$ cat src/rtl/sarseq.sv
// Multi-channel SAR ADC sequencer: scans enabled channels through S/H reset, sample and
// successive-approximation trials. Optional averaging is enabled by defining SARSEQ_AVG_EN.
module sarseq #(
   parameter int unsigned N_CHNL  = 18,
   parameter int unsigned BIT_PTR = 5,
   parameter int unsigned N_BIT   = 10
) (
   input  logic               clk,
   input  logic               srstz,
   input  logic               i_comp,
   input  logic [N_CHNL-1:0]  r_ch_en,
   input  logic               r_start,
   input  logic               r_stop,
   input  logic               r_loop,
   input  logic [3:0]         r_smpl_t,
   input  logic [1:0]         r_settle_t,
   input  logic [1:0]         r_avg,
   input  logic [N_BIT-1:0]   r_thr_lo,
   input  logic [N_BIT-1:0]   r_thr_hi,
   input  logic [N_CHNL-1:0]  i_sta_clr,
   output logic               o_shrst,
   output logic               o_hold,
   output logic [N_CHNL-1:0]  o_daci_sel,
   output logic [N_BIT-1:0]   o_dac,
   output logic               o_busy,
   output logic               o_rslt_vld,
   output logic [BIT_PTR-1:0] o_rslt_ch,
   output logic [N_BIT-1:0]   o_rslt,
   output logic [N_CHNL-1:0]  o_wsta,
   output logic               o_intr
);

   localparam int unsigned CNT_W = 4;
   localparam int unsigned BIT_W = $clog2(N_BIT);
`ifdef SARSEQ_AVG_EN
   localparam int unsigned ACC_W = N_BIT + 3;
   localparam int unsigned AVG_W = 4;
`endif

   typedef enum logic [2:0] {
      S_IDLE,
      S_SHRST,
      S_SAMPLE,
      S_TRIAL,
      S_DONE
   } state_e;

   state_e               state_q, state_d;
   logic [BIT_PTR-1:0]   ptr_q, ptr_d;
   logic [CNT_W-1:0]     cnt_q, cnt_d;
   logic [BIT_W-1:0]     bit_q, bit_d;
   logic [N_BIT-1:0]     sar_q, sar_d;
   logic                 comp_s1_q, comp_s2_q;
   logic                 shrst_q, shrst_d;
   logic                 hold_q, hold_d;
   logic [N_CHNL-1:0]    sel_q, sel_d;
   logic [N_BIT-1:0]     dac_q, dac_d;
   logic                 busy_q, busy_d;
   logic                 vld_q, vld_d;
   logic [BIT_PTR-1:0]   rslt_ch_q, rslt_ch_d;
   logic [N_BIT-1:0]     rslt_q, rslt_d;
   logic [N_CHNL-1:0]    wsta_q, wsta_d;
   logic                 intr_q, intr_d;

   logic [N_CHNL-1:0]    wsta_set;
   logic [N_BIT-1:0]     rslt_fin;
   logic                 last_conv;
   logic [BIT_PTR-1:0]   nxt_ch, low_ch;
   logic                 nxt_found, low_found;

`ifdef SARSEQ_AVG_EN
   logic [ACC_W-1:0]     acc_q, acc_d, acc_sum;
   logic [AVG_W-1:0]     avg_cnt_q, avg_cnt_d;
`else
   logic                 unused_avg;
   assign unused_avg = ^r_avg;
`endif

   // Lowest enabled channel overall and lowest enabled channel above the pointer
   always_comb begin
      nxt_ch    = '0;
      nxt_found = 1'b0;
      low_ch    = '0;
      low_found = 1'b0;
      for (int i = int'(N_CHNL) - 1; i >= 0; i--) begin
         if (r_ch_en[i]) begin
            low_ch    = BIT_PTR'(i);
            low_found = 1'b1;
            if (i > int'(ptr_q)) begin
               nxt_ch    = BIT_PTR'(i);
               nxt_found = 1'b1;
            end
         end
      end
   end

   always_comb begin
      state_d   = state_q;
      ptr_d     = ptr_q;
      cnt_d     = cnt_q;
      bit_d     = bit_q;
      sar_d     = sar_q;
      vld_d     = 1'b0;
      rslt_d    = rslt_q;
      rslt_ch_d = rslt_ch_q;
      wsta_set  = '0;
      rslt_fin  = sar_q;
      last_conv = 1'b1;
`ifdef SARSEQ_AVG_EN
      acc_d     = acc_q;
      avg_cnt_d = avg_cnt_q;
      acc_sum   = acc_q + ACC_W'(sar_q);
`endif

      case (state_q)
         S_IDLE: begin
            if (r_start && low_found) begin
               state_d = S_SHRST;
               ptr_d   = low_ch;
            end
         end
         S_SHRST: begin
            state_d = S_SAMPLE;
            cnt_d   = CNT_W'(r_smpl_t);
            sar_d   = '0;
         end
         S_SAMPLE: begin
            if (cnt_q == '0) begin
               state_d = S_TRIAL;
               cnt_d   = CNT_W'(r_settle_t) + CNT_W'(2);
               bit_d   = BIT_W'(N_BIT - 1);
            end else begin
               cnt_d = cnt_q - CNT_W'(1);
            end
         end
         S_TRIAL: begin
            // Decision uses the synchronised comparator seen at the end of the trial
            if (cnt_q == '0) begin
               if (comp_s2_q) sar_d = dac_q;
               if (bit_q == '0) begin
                  state_d = S_DONE;
               end else begin
                  bit_d = bit_q - BIT_W'(1);
                  cnt_d = CNT_W'(r_settle_t) + CNT_W'(2);
               end
            end else begin
               cnt_d = cnt_q - CNT_W'(1);
            end
         end
         S_DONE: begin
`ifdef SARSEQ_AVG_EN
            last_conv = (avg_cnt_q == ((AVG_W'(1) << r_avg) - AVG_W'(1)));
            rslt_fin  = N_BIT'(acc_sum >> r_avg);
            if (last_conv) begin
               acc_d     = '0;
               avg_cnt_d = '0;
            end else begin
               acc_d     = acc_sum;
               avg_cnt_d = avg_cnt_q + AVG_W'(1);
            end
`endif
            if (last_conv) begin
               vld_d     = 1'b1;
               rslt_d    = rslt_fin;
               rslt_ch_d = ptr_q;
               if ((rslt_fin < r_thr_lo) || (rslt_fin > r_thr_hi))
                  wsta_set = N_CHNL'(1) << ptr_q;
               if (nxt_found) begin
                  state_d = S_SHRST;
                  ptr_d   = nxt_ch;
               end else if (r_loop && low_found) begin
                  state_d = S_SHRST;
                  ptr_d   = low_ch;
               end else begin
                  state_d = S_IDLE;
               end
            end else begin
               state_d = S_SHRST;
            end
         end
         default: state_d = S_IDLE;
      endcase

      // Abort beats everything, including a same-cycle start or result
      if (r_stop) begin
         state_d   = S_IDLE;
         vld_d     = 1'b0;
         rslt_d    = rslt_q;
         rslt_ch_d = rslt_ch_q;
         wsta_set  = '0;
`ifdef SARSEQ_AVG_EN
         acc_d     = '0;
         avg_cnt_d = '0;
`endif
      end

      shrst_d = (state_d == S_SHRST);
      hold_d  = (state_d == S_TRIAL);
      sel_d   = (state_d inside {S_SHRST, S_SAMPLE, S_TRIAL}) ? (N_CHNL'(1) << ptr_d) : '0;
      dac_d   = (state_d == S_TRIAL) ? (sar_d | (N_BIT'(1) << bit_d)) : '0;
      busy_d  = (state_d != S_IDLE) || vld_d;
      wsta_d  = (wsta_q & ~i_sta_clr) | wsta_set;
      intr_d  = |wsta_d;
   end

   always_ff @(posedge clk or negedge srstz) begin
      if (!srstz) begin
         state_q   <= S_IDLE;
         ptr_q     <= '0;
         cnt_q     <= '0;
         bit_q     <= '0;
         sar_q     <= '0;
         comp_s1_q <= 1'b0;
         comp_s2_q <= 1'b0;
         shrst_q   <= 1'b0;
         hold_q    <= 1'b0;
         sel_q     <= '0;
         dac_q     <= '0;
         busy_q    <= 1'b0;
         vld_q     <= 1'b0;
         rslt_ch_q <= '0;
         rslt_q    <= '0;
         wsta_q    <= '0;
         intr_q    <= 1'b0;
`ifdef SARSEQ_AVG_EN
         acc_q     <= '0;
         avg_cnt_q <= '0;
`endif
      end else begin
         state_q   <= state_d;
         ptr_q     <= ptr_d;
         cnt_q     <= cnt_d;
         bit_q     <= bit_d;
         sar_q     <= sar_d;
         comp_s1_q <= i_comp;
         comp_s2_q <= comp_s1_q;
         shrst_q   <= shrst_d;
         hold_q    <= hold_d;
         sel_q     <= sel_d;
         dac_q     <= dac_d;
         busy_q    <= busy_d;
         vld_q     <= vld_d;
         rslt_ch_q <= rslt_ch_d;
         rslt_q    <= rslt_d;
         wsta_q    <= wsta_d;
         intr_q    <= intr_d;
`ifdef SARSEQ_AVG_EN
         acc_q     <= acc_d;
         avg_cnt_q <= avg_cnt_d;
`endif
      end
   end

   assign o_shrst    = shrst_q;
   assign o_hold     = hold_q;
   assign o_daci_sel = sel_q;
   assign o_dac      = dac_q;
   assign o_busy     = busy_q;
   assign o_rslt_vld = vld_q;
   assign o_rslt_ch  = rslt_ch_q;
   assign o_rslt     = rslt_q;
   assign o_wsta     = wsta_q;
   assign o_intr     = intr_q;

endmodule

$ cat config.mk
export PLATFORM = asap7
export DESIGN_NAME = sarseq
export DESIGN_NICKNAME = d
export VERILOG_FILES = /design/src/rtl/sarseq.sv
export SDC_FILE = /design/constraint.sdc
export NUM_CORES = 1
export LEC_CHECK = 0
export BUFFER_PORTS_ARGS = -buffer_cell BUFx4_ASAP7_75t_R
export CAP_MARGIN = 5
export CORE_UTILIZATION = 30
export CORNER = BC
export CTS_BUF_LIST = BUFx16f_ASAP7_75t_R
export DETAILED_ROUTE_END_ITERATION = 7
export GPL_ROUTABILITY_DRIVEN = 1
export PLACE_DENSITY_LB_ADDON = 0.25
export SYNTH_ARGS = -nofsm -noshare
export SYNTH_HDL_FRONTEND = slang
export SYNTH_SLANG_ARGS = --single-unit
$ cat constraint.sdc
# times in ps, capacitances in fF
create_clock -name clk -period 285 [get_ports clk]
set_input_delay 14.25 -clock clk [delete_from_list [all_inputs] [get_ports clk]]
set_output_delay 14.25 -clock clk [all_outputs]
set_load 1 [all_outputs]
Word-level counts from Yosys, hierarchy flattened
Cells that the tools add are included.
{ "totals": {"register_bits": 94, "output_inout_bits": 66, "elab_cells": 202} }
{ "classes": {"addsub": 3, "order_cmp": 19, "eq_ne": 8, "shifts": 3, "muxes": 134, "bitwise_logic": 5, "reduce_logical": 13} }
{ "ops": {"columns": ["op", "n"], "rows": [
  ["2-to-1 mux 5 bit", 55],
  ["2-to-1 mux 18 bit", 4],
  ["2-to-1 mux 1 bit", 56],
  ["greater-than comparator 4 x 5 -> 1 bit (first input constant)", 8],
  ["left shift 1 x 5 -> 18 bit (first input constant)", 2],
  ["2-to-1 mux 10 bit", 3],
  ["2-to-1 mux 4 bit", 6],
  ["greater-than comparator 3 x 5 -> 1 bit (first input constant)", 4],
  ["case mux 10 bit (2 select lines)", 1],
  ["AND 18 bit", 1],
  ["inverter 18 bit", 1],
  ["OR 18 bit", 1],
  ["OR reduction 18 bit", 1],
  ["2-to-1 mux 3 bit", 5],
  ["case mux 3 bit (5 select lines)", 1],
  ["== test 3 x 2 -> 1 bit (second input constant)", 4],
  ["case mux 4 bit (3 select lines)", 1],
  ["greater-than comparator 10 bit", 1],
  ["greater-than comparator 2 x 5 -> 1 bit (first input constant)", 2],
  ["greater-than comparator 5 bit (first input constant)", 2],
  ["less-than comparator 10 bit", 1],
  ["OR 10 bit", 1],
  ["case mux 5 bit (2 select lines)", 1],
  ["left shift 1 x 4 -> 10 bit (first input constant)", 1],
  ["14 further kinds", 22]
]} }

Longest topological paths before layout
Gate-level depths: netlist (run 1).
{ "logic_depth": {"word_depth": 41, "depth_mapped": 11} }

Least setup slack after synthesis (run 1)
OpenSTA, ideal clock, no wires.
{ "synth_path": {"kind": "register -> register", "start": "reg ptr_q[3]", "end": "reg sel_q[13] (netlist: o_daci_sel[13])", "setup_ps": 14.9, "arrival_ps": 308.5, "required_ps": 270.1, "path_slack_ps": -38.4, "stages_incl_launch_ff": 12, "path_buffers": 2, "synth_period_minus_slack_ps": 323.4, "cell_sequence": "DFFASRHQNx1 -> BUFx3 -> OA211x2 -> AO21x1 -> OR5x1 -> BUFx6f -> NOR3x2 -> OA21x2 -> AO221x1 -> AOI221x1 -> INVx4 -> AND4x2"} }
{ "synth_rtl": {"columns": ["item", "line_no", "text"], "rows": [
  ["start, declared", "49", "logic [BIT_PTR-1:0] ptr_q, ptr_d;"],
  ["start signal, assigned", "231", "ptr_q <= ptr_d;"],
  ["greater-than comparator 5 bit", "89", "if (i > int'(ptr_q)) begin"],
  ["2-to-1 mux 5 bit or 2-to-1 mux 1 bit (tied branches)", "89", null],
  ["2-to-1 mux 5 bit or 2-to-1 mux 1 bit (tied branches)", "86", "if (r_ch_en[i]) begin"],
  ["2-to-1 mux 5 bit or 2-to-1 mux 1 bit (tied branches)", "89", null],
  ["2-to-1 mux 5 bit or 2-to-1 mux 1 bit (tied branches)", "86", null],
  ["2-to-1 mux 5 bit or 2-to-1 mux 1 bit (tied branches)", "89", null],
  ["2-to-1 mux 5 bit or 2-to-1 mux 1 bit (tied branches)", "86", null],
  ["2-to-1 mux 5 bit or 2-to-1 mux 1 bit (tied branches)", "89", null],
  ["[... 25 more ...]", null, null],
  ["2-to-1 mux 5 bit or 2-to-1 mux 1 bit (tied branches)", "89", null],
  ["2-to-1 mux 5 bit or 2-to-1 mux 1 bit (tied branches)", "86", null],
  ["2-to-1 mux 5 bit *", "168", "if (nxt_found) begin"],
  ["case mux 5 bit (2 select lines) *", "115", "case (state_q)"],
  ["net ptr_d[0]", "49", null],
  ["left shift 1 x 5 -> 18 bit *", "199", "sel_d = (state_d inside {S_SHRST, S_SAMPLE, S_TRIAL}) ? (N_CHNL'(1) << ptr_d) : '0;"],
  ["2-to-1 mux 18 bit *", "199", null],
  ["net sel_d[13]", "56", "logic [N_CHNL-1:0] sel_q, sel_d;"],
  ["end signal, assigned", "239", "sel_q <= sel_d;"],
  ["end, declared", "56", null]
]} }
The timed path passes the listed nets; every way through them passes the cells marked *.
A chain may end at the register's enable or synchronous reset.

Worst setup path in the final report (run 1)
{ "layout_path": {"start": "reg ptr_q[3]", "end": "reg sel_q[1] (netlist: o_daci_sel[1])"} }
The elaborated chain is that of the path after synthesis.

==> results.cfg, run 1 <==
[synth]
synth_ff_type = DFFASRHQNx1
synth_cells = 642
netlist.area_leader.share_pct = 41.7
syn_area_um2 = 85.5
synth_cell_types = 39
ys_warn_count = 1
synthArstFlopShare_pct = 100
ys_ff_latch = 94
synth_area_leaders = DFFASRHQNx1, INVx1, AND2x2
synth_top_area_cell = DFFASRHQNx1
ys_seq_area_share_pct = 41.7
syn_avg_cell_area_um2 = 0.133

[cells_and_area]
syn2layout_area_growth_pct = 36.9
nets = 1017
drive_gt1_share_pct = 41.4
diodes = 0

[critical_path]
required_ps = 308
path_delay_family = compound AO/OA/AOI/OAI gates
cp_max_fo = 7
startpoint_type = flop
path_common_cell = BUFx6f
critPathKind = reg -> reg
cp_slowest_stage_delay_ps = 42
crit_arrival_ps = 331
end_kind = flop
cp_slowest_cell = DFFASRHQNx1
worstPathCellList = BUFx6f -> BUFx6f -> OR3x1 -> AO32x1 -> OR5x1 -> BUFx6f -> NOR3x2 -> OA21x2 -> AO221x1 -> AOI221x1 -> INVx4 -> BUFx6f -> AND2x2
cp_num_buf_inv = 5

[timing]
setup_viol = 26
tightest_slew_ps = 143
rsz0062_at_grt = yes
worst_slack_ps = -22.5
slew_headroom_pct = 55.3
drv_slew = 0
finalCritPeriodShare_pct = 108
tns_ps = -378
period_needed_ps = 308
fmax_mhz = 3250
hold_violations = 4
hold-worst-slack_ps = -0.650
fin_skew_ps = 5.63

[global_routing]
grt_use_m2_pct = 18.2
m4_usage_pct = 1.57
grt_pass1_vias = 6278
grt_max_degree = 95
grt_pass1_wl_um = 3330
grt_overflow = 0
grt_usage_pct = 7.31
globalRoutem3Util_pct = 13.3
busiest_layer = M2

[clocking]
cts_sinks = 94
cts_tree = done
cts.path.max_buffers = 2
path_clk_slew_ps = 13
cts-root-buf = BUFx16f
cts_max_level = 3
clock_latency_ps = 41
cts_made_buffers = 9

[die]
core_um2 = 282
die_h_um = 18.9
die_x_um = 18.9
initial_core_util_pct = 30.3
ioPinCount = 136
rows = 62
die_area_um2 = 357

[placed_design]
post-place-ws_ps = -17.1
numPortBuffers = 133
gp_congestion = 0.566
dpl.hpwl_um = 1700

[power]
switchingPower_w = 0.000526
p_int_w = 0.000944
p_leak_nw = 68.3
peakVddDrop_uv = 5680
swShare_pct = 35.8
clkPwrFrac_pct = 34.7
seqPwrFrac_pct = 27.5
powerDensity_mw_per_mm2 = 12600
p_comb_share_pct = 37.8

[route]
drc = 0
vias = 7034
wl_m4_um = 141
drt_first_pass_iters = 4
dr.first_iter.drc_count = 136
wl_m2_um = 925
m3WireLength_um = 990
ant_nets = 0
via_per_inst = 6.54
wl_um = 2160
routedWlPerCell_um = 2.01

[run]
timing.max_cap.violations = 0

[run_status]
violations = hold timing, setup timing
status = finished, violations left

[worst_hold_path]
hp-class = in -> async
[cells by family after synthesis]
| logic type | count (synthesis) | share of synthesized area (%) |
|---|---|---|
| simple gates | 226 | 24.8 |
| buf+inv | 142 | 8.78 |
| flops | 94 | 41.7 |
| other cells | 1 | 0.0511 |
| fa+ha+maj | 2 | 0.307 |
| compound gates | 171 | 23.3 |
| xor+xnor | 6 | 1.12 |
[power groups by stage]
stage | logic, W | clock network [W] | registers, W
after floorplan | 0.000347 | 0 | 0.000415
after global placement | 0.000534 | 0 | 0.000414
after detailed placement | 0.000533 | 0 | 0.000414
after CTS | 0.000551 | 0.000518 | 0.000405
after global routing | 0.000583 | 0.000533 | 0.000406
final | 0.000556 | 0.000511 | 0.000404
[sequential cells by signal (all words and copies together), names as in the netlist, 3 cells and up]
signal,count
bit_q,4
state_q,3
o_daci_sel,18
o_dac,10
o_rslt,10
cnt_q,4
o_wsta,18
ptr_q,5
o_rslt_ch,5
rslt_fin,10
[layer usage]
layer	share of wire [%]	up-vias
M3	46	352
M2	43	3876
M4	6.5	88
M6	0	0
M5	4.7	0
M7	0	-
M1	-	2718
[per-stage QoR]
stage	utilization, %	hold slack [ps]	cell area (µm²)	instances	total power [W]
after floorplan	-	-2.65	89.7	735	0.000762
after global placement	39.2	20.6	111	1025	0.000947
after detailed placement	39.2	20.6	111	1025	0.000947
after CTS	41.0	0.0722	116	1064	0.00147
after global routing	41.5	0.0719	117	1076	0.00152
final	41.5	-0.650	117	1076	0.00147
[Yosys cell counts (14+ instances only)]
master	count
AO21x1	42
OA21x2	32
BUFx2	30
NOR2x1	36
OR2x2	19
OR3x1	17
OR4x1	17
INVx1	105
AO32x1	15
AOI21x1	14
DFFASRHQNx1	94
OA211x2	20
AND3x1	27
AND2x2	47
NAND2x1	33
[cell usage in the layout (no fill, tap or decap), types with 4 or more instances in the layout]
cell type,Yosys,final
AO22x1,5,5
OAI22x1,11,11
BUFx4,0,133
DFFASRHQNx1,94,94
AO32x1,15,15
BUFx3,4,68
XNOR2x2,6,6
OR2x2,19,19
TIEHIx1,1,94
AND4x1,12,12
AO221x1,4,4
BUFx2,30,23
NAND2x1,33,33
OAI21x1,8,8
AND2x2,47,47
OA21x2,32,32
AND3x1,27,26
AOI21x1,14,14
OA222x2,4,4
BUFx6f,2,10
INVx1,105,105
AO21x1,42,41
AOI22x1,5,5
OR5x1,6,6
OR4x1,17,17
OR3x1,17,17
OA211x2,20,20
BUFx16f,0,10
NAND3x1,4,4
NOR2x1,36,36
[what timing repair did]
action / 4_1_cts / 5_1_grt
hold endpoints to repair: 20 / 40
endpoints found under the setup margin: 18 / 23
hold buffers: 19 / 3
pin swaps: 2 / 6
cloned: 0 / 2
resized for setup: 2 / 5
setup buffers: 4 / 6
[worst paths after layout]
kind | startpoint | end | slack, ps | depth (start not counted)
worst max-delay path | ptr_q[3] | o_daci_sel[1] | -23 | 13
worst min-delay path | srstz | o_wsta[1] | -0.6 | 2
worst max register to register | ptr_q[3] | o_daci_sel[1] | -23 | 13
worst min register to register | comp_s1_q | comp_s2_q | 31 | 1
max in group asynchronous | srstz | bit_q[1] | 198 | 3
min in group clk | i_sta_clr[1] | o_wsta[1] | -0.2 | 3
[layout make-up]
cell class	count	area [µm²]
Clock buffer	9	2.89
Fill cell	1451	165
Tie cell	94	4.11
Clock inverter	7	0.510
Tap cell	124	3.62
Multi-Input combinational cell	406	42.5
Sequential cell	94	35.6
Timing Repair Buffer	236	23.1
Inverter	106	4.69
(Power assumes the default switching activity.)
==> run 2: changes to the inputs <==
--- a/config.mk
+++ b/config.mk
@@ -7,11 +7,13 @@
 export LEC_CHECK = 0
 export BUFFER_PORTS_ARGS = -buffer_cell BUFx4_ASAP7_75t_R
 export CAP_MARGIN = 5
+export CORE_ASPECT_RATIO = 1.2
 export CORE_UTILIZATION = 30
 export CORNER = BC
 export CTS_BUF_LIST = BUFx16f_ASAP7_75t_R
 export DETAILED_ROUTE_END_ITERATION = 7
 export GPL_ROUTABILITY_DRIVEN = 1
+export GPL_TIMING_DRIVEN = 0
 export PLACE_DENSITY_LB_ADDON = 0.25
 export SYNTH_ARGS = -nofsm -noshare
 export SYNTH_HDL_FRONTEND = slang
==> run 2 against run 1 <==
The run ends with setup timing unresolved. Sequential power increased by 1%. Register-to-register slack got worse by 4 ps. Critical endpoint is now o_daci_sel[9]. Combinational power decreased by 3.8%. Core utilization increased by 0.30 points. Via count decreased by 0.30%. Critical path depth decreased by 2. Critical path type unchanged.
==> results.cfg, run 2 (synthesized netlist as in run 1, its figures left out) <==
[timing]
tns_ps = -489
tightest_slew_ps = 145
period_needed_ps = 311
fmax_mhz = 3210
worst_slack_ps = -26.4
fin_skew_ps = 3.83
slew_headroom_pct = 54.8
rsz0062_at_grt = yes
finalCritPeriodShare_pct = 109
drv_slew = 0
hold_violations = 0
setup_viol = 29

[critical_path]
cp_slowest_stage_delay_ps = 49
critPathKind = reg -> reg
end_kind = flop
reg2reg_slack_ps = -26
cp_num_buf_inv = 4
path_delay_family = simple AND/OR/NAND/NOR gates
worstPathCellList = BUFx3 -> BUFx6f -> OA211x2 -> OR5x1 -> BUFx6f -> OR4x1 -> AOI221x1 -> INVx1 -> AOI211x1 -> AND4x1 -> AND2x2
required_ps = 310
reg2reg_to = o_daci_sel[9]
r2r_cells = 11
timing.rr.start = ptr_q[4]
path_common_cell = BUFx6f
cp_slowest_cell = DFFASRHQNx1
cp_max_fo = 8
crit_arrival_ps = 336
startpoint_type = flop

[route]
routedWlPerCell_um = 2.08
drt_first_pass_iters = 3
ant_nets = 0
m3WireLength_um = 1120
dr.first_iter.drc_count = 151
drc = 0
wl_um = 2240
wl_m4_um = 131
via_per_inst = 6.53
vias = 7013
wl_m2_um = 856

[power]
peakVddDrop_uv = 4660
powerDensity_mw_per_mm2 = 12700
p_leak_nw = 67.7

[clocking]
path_clk_slew_ps = 11
cts_max_level = 3
cts_tree = done
cts-root-buf = BUFx16f
cts.path.max_buffers = 2
cts_made_buffers = 9
clock_latency_ps = 40
cts_sinks = 94

[worst_hold_path]
hp-class = in -> reg
worstHoldStart = i_sta_clr[5]
min_to = o_wsta[5]
hold_path_depth = 3

[die]
core_um2 = 282
initial_core_util_pct = 30.4
die_area_um2 = 357
ioPinCount = 136
rows = 68
die_x_um = 17.4
die_h_um = 20.5

[global_routing]
busiest_layer = M2
grt_overflow = 0
grt_use_m2_pct = 15.9
grt_pass1_vias = 6544
grt_max_degree = 95
grt_usage_pct = 7.50
grt_pass1_wl_um = 3360
globalRoutem3Util_pct = 15.7
m4_usage_pct = 1.66

[cells_and_area]
register_area_um2 = 35.6
syn2layout_area_growth_pct = 37.6
fillCellCount = 1467
multi_input_area_um2 = 43.5
drive_gt1_share_pct = 40.9
final_common_cell = BUFx4
diodes = 0
final_area_um2 = 118
nets = 1003
final_cell_mix = BUFx4, INVx1, DFFASRHQNx1, TIEHIx1, BUFx2

[placed_design]
dpl.hpwl_um = 1680
gp_congestion = 0.570
numPortBuffers = 132
post_dp_cell_area_um2 = 107

[run]
timing.max_cap.violations = 0

[run_status]
status = finished, violations left
violations = setup timing
run 2: cell types whose count changed in the layout (fill, tap and decap cells not counted), sizes merged:
| cell | previous run | this run |
|---|---|---|
| BUF | 245 | 230 |
| CKINVDC | 0 | 3 |
| INV | 113 | 111 |
run 2: final cells by class:
class,instances,share of cell area [%]
inverters,106,4.00
plain buffers,36,2.86
clock inverters,7,1.16
clock buffers,9,2.45
well taps,136,3.37
flip-flops and latches,94,30.3
repair inverters,1,0.0743
multi-input cells,406,36.9
repair buffers,185,15.4
tie cells,94,3.49
run 2: per-stage QoR:
| stage | power (W) | cells | setup slack, ps | hold slack (ps) | utilization [%] |
|---|---|---|---|---|---|
| 2_1_floorplan | 0.000762 | 735 | -34.2 | -2.65 | - |
| 3_3_place_gp | 0.000893 | 1003 | -66.4 | 20.8 | 38.1 |
| 3_5_place_dp | 0.000892 | 1003 | -65.4 | 20.6 | 38.1 |
| 4_1_cts | 0.00148 | 1059 | -27.2 | 0.118 | 41.1 |
| 5_1_grt | 0.00154 | 1074 | -33.0 | 1.80 | 41.8 |
| 6_report | 0.00149 | 1074 | -26.4 | 2.68 | 41.8 |
run 2: where the power goes:
group / total, W / switching [W] / internal [W]
Clock: 0.000549 / 0.000241 / 0.000308
Combinational: 0.000535 / 0.000282 / 0.000253
Sequential: 0.000409 / 0.0000341 / 0.000375
run 2: layer usage:
| metal | vias to the layer above | share of wire (%) |
|---|---|---|
| M1 | 2689 | - |
| M2 | 3912 | 38 |
| M3 | 317 | 50 |
| M4 | 95 | 5.9 |
| M5 | 0 | 5.6 |
| M6 | 0 | 0 |
| M7 | - | 0 |
run 2: what timing repair did:
item / CTS / global route
hold buffers: 20 / 1
pin swaps: 13 / 28
gates cloned: 2 / 1
gates resized for setup: 19 / 13
hold endpoints to repair: 33 / 18
setup buffers: 18 / 12
endpoints found under the setup margin: 29 / 35
run 2: worst register-to-register path, stage by stage (launching register included):
cell and delay (ps):
DFFASRHQNx1 49, BUFx3 23, BUFx6f 18, OA211x2 31
OR5x1 35, BUFx6f 19, OR4x1 28, AOI221x1 17
INVx1 13, AOI211x1 21, AND4x1 27, AND2x2 16
run 2: worst max path at each step:
stage	slack (ps)	start	endpoint	depth (start not counted)
after floorplan	-34	ptr_q[3]	o_daci_sel[13]	11
after global placement	-66	ptr_q[3]	o_daci_sel[13]	11
after detailed placement	-65	ptr_q[4]	o_daci_sel[13]	11
after CTS	-27	ptr_q[1]	o_daci_sel[13]	11
after global routing	-33	ptr_q[2]	o_daci_sel[8]	12
final	-26	ptr_q[4]	o_daci_sel[9]	11
==> run 3: changes to the inputs <==
--- a/config.mk
+++ b/config.mk
@@ -5,7 +5,7 @@
 export SDC_FILE = /design/constraint.sdc
 export NUM_CORES = 1
 export LEC_CHECK = 0
-export BUFFER_PORTS_ARGS = -buffer_cell BUFx4_ASAP7_75t_R
+export BUFFER_PORTS_ARGS = -buffer_cell BUFx2_ASAP7_75t_R
 export CAP_MARGIN = 5
 export CORE_ASPECT_RATIO = 1.2
 export CORE_UTILIZATION = 30
==> constraint.sdc (replaced) <==
# times in ps, capacitances in fF
create_clock -name clk -period 285 [get_ports clk]
set_input_delay 28.5 -clock clk [delete_from_list [all_inputs] [get_ports clk]]
set_output_delay 28.5 -clock clk [all_outputs]
set_load 1 [all_outputs]
==> run 3 against run 2 <==
The flow still finishes with violations (setup timing). Power is 4.4% lower. Clock skew decreased by 0.40 ps. Cell count down 2.1%. Clock power down 4.7%. Critical path depth did not move. Fmax is 0.63% lower. Die area is the same. Hold slack better by 1.5 ps. Sequential power increased by 1%. Critical endpoint is now o_daci_sel[8]. Highest routed layer unchanged.
==> results.cfg, run 3 (synthesized netlist as in run 1, its figures left out) <==
[power]
peakVddDrop_uv = 5350
clkPwrFrac_pct = 36.6
total_power_w = 0.00143
seqPwrFrac_pct = 28.9
swShare_pct = 37.3
switchingPower_w = 0.000532
p_leak_nw = 61.8
p_int_w = 0.000896
powerDensity_mw_per_mm2 = 12800
p_comb_share_pct = 34.4

[route]
drt_first_pass_iters = 4
ant_nets = 0
drc = 0
dr.first_iter.drc_count = 141
vias = 6943
wl_um = 2200
routedWlPerCell_um = 2.09
via_per_inst = 6.61

[clocking]
cts_made_buffers = 9
cts.path.max_buffers = 2
clock_latency_ps = 39
cts-root-buf = BUFx16f
cts_tree = done
cts_sinks = 94
path_clk_slew_ps = 10
cts_max_level = 3

[die]
ioPinCount = 136
die_x_um = 17.4
rows = 68
die_area_um2 = 357
core_um2 = 282
die_h_um = 20.5
initial_core_util_pct = 30.4

[cells_and_area]
syn2layout_area_growth_pct = 30.2
diodes = 0
final_common_cell = BUFx2
final_cell_mix = BUFx2, INVx1, DFFASRHQNx1, TIEHIx1, AO21x1
fillCellCount = 1483
nets = 981
drive_gt1_share_pct = 39.2

[placed_design]
dpl.hpwl_um = 1720
gp_congestion = 0.571
post-place-ws_ps = -64.3
numPortBuffers = 132

[timing]
period_needed_ps = 313
tightest_slew_ps = 123
fin_skew_ps = 3.43
drv_slew = 0
finalCritPeriodShare_pct = 110
fmax_mhz = 3190
slew_headroom_pct = 61.6
rsz0062_at_grt = yes
setup_viol = 31
worst_slack_ps = -28.3
hold_violations = 0

[global_routing]
grt_max_degree = 37
grt_pass1_vias = 6400
grt_overflow = 0
grt_pass1_wl_um = 3320
grt_usage_pct = 7.43

[critical_path]
startpoint_type = flop
required_ps = 309
crit_arrival_ps = 338
worstPathCellList = AND3x1 -> BUFx6f -> AO32x1 -> OR5x1 -> BUFx6f -> OR4x1 -> AOI221x1 -> INVx1 -> AOI211x1 -> AND4x1 -> AND2x2
cp_slowest_cell = DFFASRHQNx1
cp_slowest_stage_delay_ps = 57
cp_max_fo = 8
reg2reg_slack_ps = -28
end_kind = flop
critPathKind = reg -> reg
path_common_cell = BUFx6f

[run]
timing.max_cap.violations = 0

[run_status]
status = finished, violations left
violations = setup timing

[worst_hold_path]
hp-class = in -> reg
-- run 3: changes by cell type in the layout (fill, tap and decap cells not counted), moves of 3 or more --
cell	previous run	this run
INVx3	0	3
BUFx3	34	30
BUFx2	43	156
BUFx4	132	0
-- run 3: final cells by class --
class | instances | area (µm²) | area share [%]
Tie cell | 94 | 4.11 | 3.69
Sequential cell | 94 | 35.6 | 32.0
Clock inverter | 6 | 0.773 | 0.694
Clock buffer | 9 | 2.89 | 2.59
Buffer | 36 | 3.41 | 3.06
Tap cell | 136 | 3.97 | 3.56
Inverter | 106 | 4.69 | 4.21
Multi-Input combinational cell | 406 | 43.0 | 38.6
Timing Repair Buffer | 164 | 13.0 | 11.6
-- run 3: through the flow --
stage | utilization (%) | instance area (µm²) | hold slack (ps) | std cells | TNS [ps]
3_5_place_dp | 36.9 | 104 | 30.1 | 1005 | -978
5_1_grt | 39.6 | 111 | 2.63 | 1051 | -659
2_1_floorplan | - | 89.7 | 11.6 | 735 | -305
3_3_place_gp | 36.7 | 103 | 30.1 | 1003 | -1012
4_1_cts | 38.9 | 109 | 1.85 | 1037 | -389
6_report | 39.6 | 111 | 4.15 | 1051 | -501
-- run 3: path summary, 6_finish.rpt --
path	to	startpoint	cells past startpoint
max	o_daci_sel[8]	ptr_q[2]	11
min	cnt_q[2]	r_smpl_t[2]	3
max reg2reg	o_daci_sel[8]	ptr_q[2]	11
min reg2reg	comp_s2_q	comp_s1_q	1
max in group asynchronous	rslt_fin[5]	srstz	2
min in group asynchronous	o_daci_sel[11]	srstz	1
-- run 3: power by group through the flow --
stage / Clock, W / Combinational [W] / Sequential [W]
final: 0.000523 / 0.000492 / 0.000413
after global routing: 0.000545 / 0.000515 / 0.000416
after CTS: 0.000529 / 0.000473 / 0.000413
after detailed placement: 0 / 0.000453 / 0.000419
after global placement: 0 / 0.000449 / 0.000419
after floorplan: 0 / 0.000347 / 0.000415
-- run 3: worst max-delay path, delay by kind of cell (launching register included) --
| kind | cells | cell delay (ps) |
|---|---|---|
| AOI/OAI and AO/OA | 3 | 65 |
| buffers and inverters | 3 | 45 |
| DFF | 1 | 57 |
| and+or+nand+nor | 5 | 127 |
-- run 3: metal layers --
layer  routed length [µm]  GRT usage (%)  share of wire (%)
M6                      0              0                  0
M3                   1120           15.4                 51
M4                    154           1.74                7.0
M5                    114           3.25                5.2
M7                      0              0                  0
M2                    809           15.8                 37
-- run 3: repair_timing --
item / CTS / global route
setup buffers: 15 / 13
endpoints found under the hold margin: 1 / 0
gates resized for setup: 10 / 17
setup endpoints to repair: 29 / 34
pin swaps: 16 / 18
hold buffers: 2 / 0
gates cloned: 0 / 1
